===== src/rtl/reorder_buffer_mc.sv =====
// reorder_buffer_mc: in-order reorder buffer with NUM_CPL completion ports, single-commit head and flush on exception.
// Optional ROB_PERF_CNT_EN adds commit and full-stall counters.
module reorder_buffer_mc #(
  parameter int ROB_SIZE = 10,
  parameter int NUM_CPL = 2,
  parameter int XLEN = 32,
  localparam int IDX_W = $clog2(ROB_SIZE)
) (
  input  logic                     clk,
  input  logic                     reset,
  input  logic                     in_allocate,
  input  logic [XLEN-1:0]          in_PC,
  input  logic [XLEN-1:0]          in_addr_miss,
  input  logic [4:0]               in_rd,
  input  logic [2:0]               in_instr_type,
  input  logic [NUM_CPL-1:0]       in_cpl_valid,
  input  logic [NUM_CPL*IDX_W-1:0] in_cpl_idx,
  input  logic [NUM_CPL*XLEN-1:0]  in_cpl_value,
  input  logic [NUM_CPL*3-1:0]     in_cpl_exception,
  input  logic                     in_stall,
  output logic                     out_ready,
  output logic [XLEN-1:0]          out_value,
  output logic [XLEN-1:0]          out_miss_addr,
  output logic [XLEN-1:0]          out_PC,
  output logic [4:0]               out_rd,
  output logic [2:0]               out_exception,
  output logic [2:0]               out_instr_type,
  output logic                     out_full,
  output logic                     out_empty,
  output logic [IDX_W-1:0]         out_alloc_idx,
  output logic [IDX_W:0]           out_count,
  output logic                     out_flush
`ifdef ROB_PERF_CNT_EN
  ,
  output logic [31:0]              out_commit_cnt,
  output logic [31:0]              out_full_stall_cnt
`endif
);
  logic             valid_q    [ROB_SIZE];
  logic             complete_q [ROB_SIZE];
  logic [XLEN-1:0]  pc_q       [ROB_SIZE];
  logic [XLEN-1:0]  addr_q     [ROB_SIZE];
  logic [XLEN-1:0]  value_q    [ROB_SIZE];
  logic [4:0]       rd_q       [ROB_SIZE];
  logic [2:0]       type_q     [ROB_SIZE];
  logic [2:0]       exc_q      [ROB_SIZE];
  logic [IDX_W-1:0] head_q, head_d, tail_q, tail_d;
  logic [IDX_W:0]   count_q, count_d;
  logic             flush_q;
  logic             alloc_fire, commit_fire, flush_fire;
  logic             cpl_hit [ROB_SIZE];
  logic [XLEN-1:0]  cpl_val [ROB_SIZE];
  logic [2:0]       cpl_exc [ROB_SIZE];

  assign out_ready      = valid_q[head_q] && complete_q[head_q];
  assign out_value      = value_q[head_q];
  assign out_miss_addr  = addr_q[head_q];
  assign out_PC         = pc_q[head_q];
  assign out_rd         = rd_q[head_q];
  assign out_exception  = exc_q[head_q];
  assign out_instr_type = type_q[head_q];
  assign out_full       = count_q == (IDX_W+1)'(ROB_SIZE);
  assign out_empty      = count_q == '0;
  assign out_alloc_idx  = tail_q;
  assign out_count      = count_q;
  assign out_flush      = flush_q;

  assign alloc_fire  = in_allocate && !out_full;
  assign commit_fire = out_ready && !in_stall;
  assign flush_fire  = commit_fire && out_exception != 3'b000;

  // Ports scanned high to low so the lowest-numbered hit is the one kept.
  always_comb begin
    for (int i = 0; i < ROB_SIZE; i++) begin
      cpl_hit[i] = 1'b0;
      cpl_val[i] = '0;
      cpl_exc[i] = '0;
      for (int p = NUM_CPL-1; p >= 0; p--)
        if (in_cpl_valid[p] && in_cpl_idx[p*IDX_W +: IDX_W] == IDX_W'(i)) begin
          cpl_hit[i] = 1'b1;
          cpl_val[i] = in_cpl_value[p*XLEN +: XLEN];
          cpl_exc[i] = in_cpl_exception[p*3 +: 3];
        end
    end
  end

  always_comb begin
    head_d  = !commit_fire ? head_q : head_q == IDX_W'(ROB_SIZE-1) ? '0 : head_q + 1'b1;
    tail_d  = !alloc_fire ? tail_q : tail_q == IDX_W'(ROB_SIZE-1) ? '0 : tail_q + 1'b1;
    count_d = count_q + (IDX_W+1)'(alloc_fire) - (IDX_W+1)'(commit_fire);
    if (flush_fire) begin
      head_d  = '0;
      tail_d  = '0;
      count_d = '0;
    end
  end

  always_ff @(posedge clk or negedge reset) begin
    if (!reset) begin
      head_q  <= '0;
      tail_q  <= '0;
      count_q <= '0;
      flush_q <= 1'b0;
      for (int i = 0; i < ROB_SIZE; i++) begin
        valid_q[i]    <= 1'b0;
        complete_q[i] <= 1'b0;
        pc_q[i]       <= '0;
        addr_q[i]     <= '0;
        value_q[i]    <= '0;
        rd_q[i]       <= '0;
        type_q[i]     <= '0;
        exc_q[i]      <= '0;
      end
    end else begin
      head_q  <= head_d;
      tail_q  <= tail_d;
      count_q <= count_d;
      flush_q <= flush_fire;
      if (flush_fire) begin
        for (int i = 0; i < ROB_SIZE; i++) begin
          valid_q[i]    <= 1'b0;
          complete_q[i] <= 1'b0;
        end
      end else begin
        for (int i = 0; i < ROB_SIZE; i++)
          if (cpl_hit[i] && valid_q[i]) begin
            complete_q[i] <= 1'b1;
            value_q[i]    <= cpl_val[i];
            exc_q[i]      <= cpl_exc[i];
          end
        if (alloc_fire) begin
          valid_q[tail_q]    <= 1'b1;
          complete_q[tail_q] <= 1'b0;
          pc_q[tail_q]       <= in_PC;
          addr_q[tail_q]     <= in_addr_miss;
          rd_q[tail_q]       <= in_rd;
          type_q[tail_q]     <= in_instr_type;
          value_q[tail_q]    <= '0;
          exc_q[tail_q]      <= '0;
        end
        if (commit_fire) begin
          valid_q[head_q]    <= 1'b0;
          complete_q[head_q] <= 1'b0;
        end
      end
    end
  end

`ifdef ROB_PERF_CNT_EN
  logic [31:0] commit_cnt_q, full_stall_cnt_q;
  assign out_commit_cnt     = commit_cnt_q;
  assign out_full_stall_cnt = full_stall_cnt_q;
  always_ff @(posedge clk or negedge reset) begin
    if (!reset) begin
      commit_cnt_q     <= '0;
      full_stall_cnt_q <= '0;
    end else begin
      commit_cnt_q     <= flush_fire ? '0 : commit_cnt_q + 32'(commit_fire);
      full_stall_cnt_q <= flush_fire ? '0 : full_stall_cnt_q + 32'(in_allocate && out_full);
    end
  end
`endif
endmodule


===== config.mk =====
export PLATFORM = ihp-sg13g2
export DESIGN_NAME = reorder_buffer_mc
export DESIGN_NICKNAME = d
export VERILOG_FILES = /design/src/rtl/reorder_buffer_mc.sv
export SDC_FILE = /design/constraint.sdc
export NUM_CORES = 2
export LEC_CHECK = 0
export BUFFER_PORTS_ARGS = -buffer_cell sg13g2_buf_2
export CORE_MARGIN = 24
export CORE_UTILIZATION = 45
export DETAILED_ROUTE_END_ITERATION = 10
export HOLD_SLACK_MARGIN = 0.03
export PLACE_DENSITY_LB_ADDON = 0.25
export SYNTH_ARGS = -nofsm -noshare
export SYNTH_HDL_FRONTEND = slang
export SYNTH_SLANG_ARGS = --single-unit
export TNS_END_PERCENT = 10

===== constraint.sdc =====
create_clock -name clk -period 2.7 [get_ports clk]
set_clock_uncertainty 0.15 [all_clocks]
set_input_delay 0 -clock clk [delete_from_list [all_inputs] [get_ports clk]]
set_output_delay 0 -clock clk [all_outputs]
set_load 0.1 [all_outputs]

### After elaboration in Yosys (flattened, before gate mapping)

Index checks and enable logic that the tools add are counted.

| operators by class | value |
|---|---|
| bitwise logic cells | 13 |
| equality and inequality tests | 21 |
| add/subtract/negate cells | 4 |
| $lt $le $gt $ge | 4 |
| reduce and logical (&&, ||, !) cells | 45 |
| multiplexer cells | 175 |

Operators by type and width:

| kind | count |
|---|---|
| $mux 32 | 47 |
| $bwmux 320 | 2 |
| $bmux 32 s4 | 3 |
| $and 320x320->320 | 1 |
| $mux 320 | 1 |
| $not 320->320 | 1 |
| $mux 3 | 45 |
| $demux 32 s4 | 1 |
| $mux 10 | 8 |
| $bwmux 50 | 1 |
| $mux 1 | 46 |
| $logic_and 1x1->1 | 36 |
| $eq 4x3->1 const B | 8 |
| $and 10x10->10 | 3 |
| $and 30x30->30 | 1 |
| $bwmux 30 | 1 |
| $mux 30 | 1 |
| $not 30->30 | 1 |
| $bmux 3 s4 | 2 |
| $eq 4x4->1 const B | 6 |
| $mux 4 | 6 |
| $bmux 5 s4 | 1 |
| $demux 5 s4 | 1 |
| $mux 5 | 4 |
| other kinds (21) | 35 |

| word-level totals | value |
|---|---|
| output and inout port bits | 120 |
| bits of input ports | 156 |
| register bits | 1104 |
| word-level logic and storage cells | 346 |

### Logic depth before layout (Yosys ltp)

| logic depth | value |
|---|---|
| depth after elaboration | 14 |
| gate-level depth with buffers | 16 |
| mapped depth without buffers | 8 |

### Worst setup path after synthesis

OpenSTA, ideal clock, no wires.

| timing | value |
|---|---|
| kind | register to register |
| start | register head_q[0] |
| end | register count_q[3] (netlist: out_count[3]) |
| cell stages (with the launch flop) | 13 |
| path buffers | 5 |
| data required time | 2.420 ns |
| period minus slack after synthesis | 2.221 ns |
| path slack | 0.479 ns |
| data arrival time | 1.942 ns |
| cell sequence | dfrbpq_1 > buf_8 > nor2b_1 > buf_4 > and2_1 > buf_8 > a221oi_1 > a22oi_1 > nand2b_1 > buf_1 > buf_2 > a22oi_1 > a22oi_1 |

| between the ends | value |
|---|---|
| longest elaborated chain between the ends | 8 |

Ends and longest elaborated chain:

| item | RTL line | text |
|---|---|---|
| start, declared | 47 | `logic [IDX_W-1:0] head_q, head_d, tail_q, tail_d;` |
| start signal, assigned | 100 | `head_q <= '0;` |
| start signal, assigned | 115 | `head_q <= head_d;` |
| $not 4->5 (not written as such) (*) | 55 | `assign out_ready = valid_q[head_q] && complete_q[head_q];` |
| $bmux 1 s4 | 55 |  |
| $mux 1 (not written as such) (2 in series) | 55 |  |
| $logic_and 1x1->1 (*) | 55 |  |
| via out_ready | 21 | `output logic out_ready,` |
| $logic_and 1x1->1 (*) | 69 | `assign commit_fire = out_ready && !in_stall;` |
| $sub 5x1->5 / $logic_and 1x1->1 (equally long branches) | 90, 70 |  |
| $mux 5 (*) | 91 | `if (flush_fire) begin` |
| via count_d[3] | 48 | `logic [IDX_W:0] count_q, count_d;` |
| end signal, assigned | 117 | `count_q <= count_d;` |
| end, declared | 48 |  |

Mark *: on every way through the listed nets, which the timed path passes. The rest lies on a longest branch. The select of a mux whose other input is x is not followed.
A chain may end at the register's enable or synchronous reset.

### Worst setup path after layout

| timing | value |
|---|---|
| start | register head_q[3] |
| end | register count_q[3] (netlist: out_count[3]) |

| between the ends | value |
|---|---|
| longest elaborated chain between the ends | 8 |

Ends and longest elaborated chain:

| item | RTL line |
|---|---|
| $not 4->5 (not written as such) (*) | 55, 60 |
| $bmux 1 s4 | 55 |
| $mux 1 (not written as such) (2 in series) | 55 |
| $logic_and 1x1->1 | 55 |
| $logic_and 1x1->1 | 69 |
| $sub 5x1->5 / $logic_and 1x1->1 (equally long branches) | 90, 70 |
| $mux 5 (*) | 91 |
| via count_d[3] | 48 |

Marked as above.

==> results by group <==
Status
  • Status: finished with violations
  • Failing checks: max-fanout violations

Logic synthesis
  • Post-Syn Area: 105,000 um2
  • Area share of the largest cell type after synthesis: 0.514
  • Commonest cells in the netlist: 1,295 x mux2_1, 1,104 x dfrbpq_1, 572 x o21ai_1
  • Synthesis warning total: 1
  • Cell taking the most area after synthesis: dfrbpq_1
  • Sequential-to-total area share from yosys stat: 0.514
  • Count of cell types in the netlist: 34
  • Cells after Synth: 5,411
  • Dominant cells by area after synthesis: dfrbpq_1 51%, mux2_1 22%, o21ai_1 4.9%
  • Count leader, synth: mux2_1
  • Yosys reg bits: 1,104
  • Most used flip-flop cell after synthesis: dfrbpq_1
  • Mapped Avg Cell Area: 19.5 um2
  • Post-synth net total: 5,567

Timing
  • Final Hold Slack: 0.146 ns
  • Slew headroom: 0.781
  • Crit path time final: 2.66 ns
  • Max Slew Vio Count: 0
  • Final hold vios: 0
  • Max-fanout violation count: 1
  • Final period util: 0.985
  • Final setup vio count: 0
  • Worst Tran Pin Value: 0.550 ns
  • Max Freq: 376 MHz
  • RSZ-0062 raised after global routing: true

Setup path
  • Top Family by Delay on Critical Path: buffers and inverters
  • Critical path data arrival time: 2.81 ns
  • Critical path class: reg -> reg
  • CP required: 2.85 ns
  • CP Capture Type: flop
  • Cells on worst reg2reg path: 11
  • Crit path buf inv count: 4
  • R2r setup slk: 0.04 ns
  • Critical-path cell list: buf_1 > nor2b_1 > and2_1 > a221oi_1 > a221oi_1 > buf_1 > and3_2 > nand2_1 > dlygate4sd3_1 > a22oi_1 > dlygate4sd3_1
  • Critical R2R Capture: out_count[3]
  • Crit-path max cell delay: 0.40 ns
  • CP Launch Type: flop
  • Worst reg2reg startpoint: head_q[3]
  • Worst-path maximum fanout: 7
  • Critical path's slowest cell: dlygate4sd3_1

GRT
  • Vias in the first global route: 47,000
  • Metal3 Use GR: 0.182
  • GRT overflow: 0
  • Largest net degree at the start of global routing: 17
  • GR Util All Layers: 0.103
  • Routing usage on Metal2: 0.234
  • Antenna violations before repair: 1
  • Metal4 track demand over resource: 0.00140
  • Global-route wire length before repair: 346 mm
  • Gr busiest metal: Metal2

Drt
  • Via density: 6.52
  • Drt pass-1 iters: 4
  • Final WL: 231 mm
  • DRC: 0
  • Vias: 43,200
  • Drt initial violations: 2,116
  • Post-DRT Antenna Nets: 0
  • Wire per inst: 34.8 um

Power
  • Total Power: 0.0794 W
  • Clock power frac: 0.199
  • Worst IR drop on VDD: 0.0105 V
  • Switching power share of the total: 0.279
  • Sequential Power Share: 0.440
  • Internal: 0.0573 W
  • Psw: 0.0221 W
  • Pwr Density: 623 nW/um2
  • Combinational cell fraction of total power: 0.361
  • Static leakage: 7670 nW

Floorplanning
  • I/O pins: 276
  • Die Area: 283,000 um2
  • Die Wd: 532 um
  • Initial core utilization: 0.454
  • N_taps: 0
  • Core Region: 232,000 um2
  • Die Ht: 532 um
  • Site Rows: 127

Clock tree
  • Clock transition at the registers of the reported paths: 0.03 ns
  • CTS Buffer Depth: 4
  • CTS sink cnt: 1,104
  • CTS buffer count: 187
  • # H-tree levels: 5
  • CTS root buf: buf_16
  • CTS tree: built
  • Skew-Pair Late Insertion Delay: 0.42 ns

Finish
  • Final cell count without fillers: 6,626
  • Layout area overhead: 21.2%
  • Share of cells above drive strength 1: 0.112
  • Nets@finish: 6,774
  • N_diodes: 0

Placed design
  • Post-DP HPWL: 174 mm
  • Dpl cells: 6,094
  • IO Port Bufs: 275
  • Final GP Congestion: 0.501

Min path
  • Worst hold path class: reg -> reg
  • Worst Hold End: value_q[37]
  • Hold path cells: 2
  • Hold Path Origin: value_q[37]

Flow run
  • Total of max-cap violations: 0
==> routing by layer <==
layer,vias to the layer above,routed length (um)
Metal1,22100,-
Metal2,20400,114000
Metal3,757,111000
Metal4,13,5390
Metal5,-,45
==> logic make-up (layout without fill, tap and decap cells) <==
logic type	after synthesis	count (layout)	share of synthesized area
compound gates	1039	1039	0.0955
flops	1104	1104	0.514
simple gates	988	988	0.0817
buf+inv	981	2196	0.0851
mux	1295	1295	0.223
xor+xnor	4	4	0.000552
==> placed cells by master, fill, tap and decap left out, types with 4 or more instances in the layout <==
master,netlist,routed
nor3_1,14,14
nand2_2,5,5
buf_1,380,784
nor2b_1,24,21
a21oi_1,134,134
dfrbpq_1,1104,1103
mux2_1,1295,1295
inv_1,375,375
o21ai_1,572,572
nand2b_1,231,219
nand2b_2,1,13
xnor2_1,4,4
nand3b_1,9,9
buf_8,82,24
nand3_1,364,364
dlygate4sd3_1,0,330
buf_2,47,347
nand2_1,132,132
buf_16,13,306
and2_1,22,21
nor4_1,8,8
a22oi_1,324,324
nor2_1,155,154
or2_1,7,6
a221oi_1,7,7
buf_4,82,28
==> stage by stage <==
| step | utilization | setup slack [ns] | setup TNS [ns] | area, um2 |
|---|---|---|---|---|
| after floorplan | - | 0.479 | 0 | 105000 |
| after global placement | 0.486 | -0.0227 | -0.424 | 113000 |
| after detailed placement | 0.486 | -0.0566 | -3.11 | 113000 |
| after CTS | 0.548 | 0.00249 | 0 | 127000 |
| after global routing | 0.550 | -0.0707 | -0.107 | 128000 |
| final | 0.550 | 0.0405 | 0 | 128000 |
==> tightest hold or removal path, delay by kind of cell (launching register included) <==
kind / cells / cell delay, ns
buffers and inverters: 1 / 0.03
AO/OA/AOI/OAI: 1 / 0.05
flip-flops: 1 / 0.18
==> flip-flops by register name, summed over array words and instances (netlist names) <==
name / flops
out_count: 5
type_q: 30
head_q: 4
rd_q: 50
exc_q: 30
value_q: 320
out_alloc_idx: 4
out_flush: 1
valid_q: 10
pc_q: 320
complete_q: 10
addr_q: 320
==> worst max-delay path by stage <==
| stage | startpoint | to | slack [ns] | cells after the start |
|---|---|---|---|---|
| final | head_q[3] | out_count[3] | 0.04 | 11 |
| after global routing | head_q[3] | out_count[3] | -0.07 | 11 |
| after CTS | head_q[3] | out_miss_addr[8] | 0.002 | 10 |
| after detailed placement | head_q[0] | addr_q[245] | -0.06 | 14 |
| after global placement | head_q[0] | addr_q[248] | -0.02 | 13 |
| after floorplan | head_q[0] | out_count[3] | 0.48 | 12 |
==> area by class of cell <==
class                   instances  area, um2
clock buffers                 197       8940
fillers                     11800     105000
inverters                     377       2060
multi-input cells            3326      42300
flip-flops and latches       1104      54100
repair buffers               1622      20100
==> power by group through the flow <==
stage / Combinational [W] / Sequential, W / Clock [W]
6_report: 0.0286 / 0.0350 / 0.0158
5_1_grt: 0.0305 / 0.0355 / 0.0165
4_1_cts: 0.0286 / 0.0350 / 0.0158
3_5_place_dp: 0.0281 / 0.0351 / 0
3_3_place_gp: 0.0279 / 0.0349 / 0
2_1_floorplan: 0.0178 / 0.0345 / 0
==> repair_timing <==
action | CTS | global route
pin swaps | 2 | 1
hold buffers | 330 | 0
setup endpoints to repair | 248 | 682
endpoints found under the hold margin | 1117 | 0
gates cloned | 0 | 0
resized for setup | 48 | 89
setup buffers | 0 | 5
No activity file was read; power rests on OpenSTA's default activity.
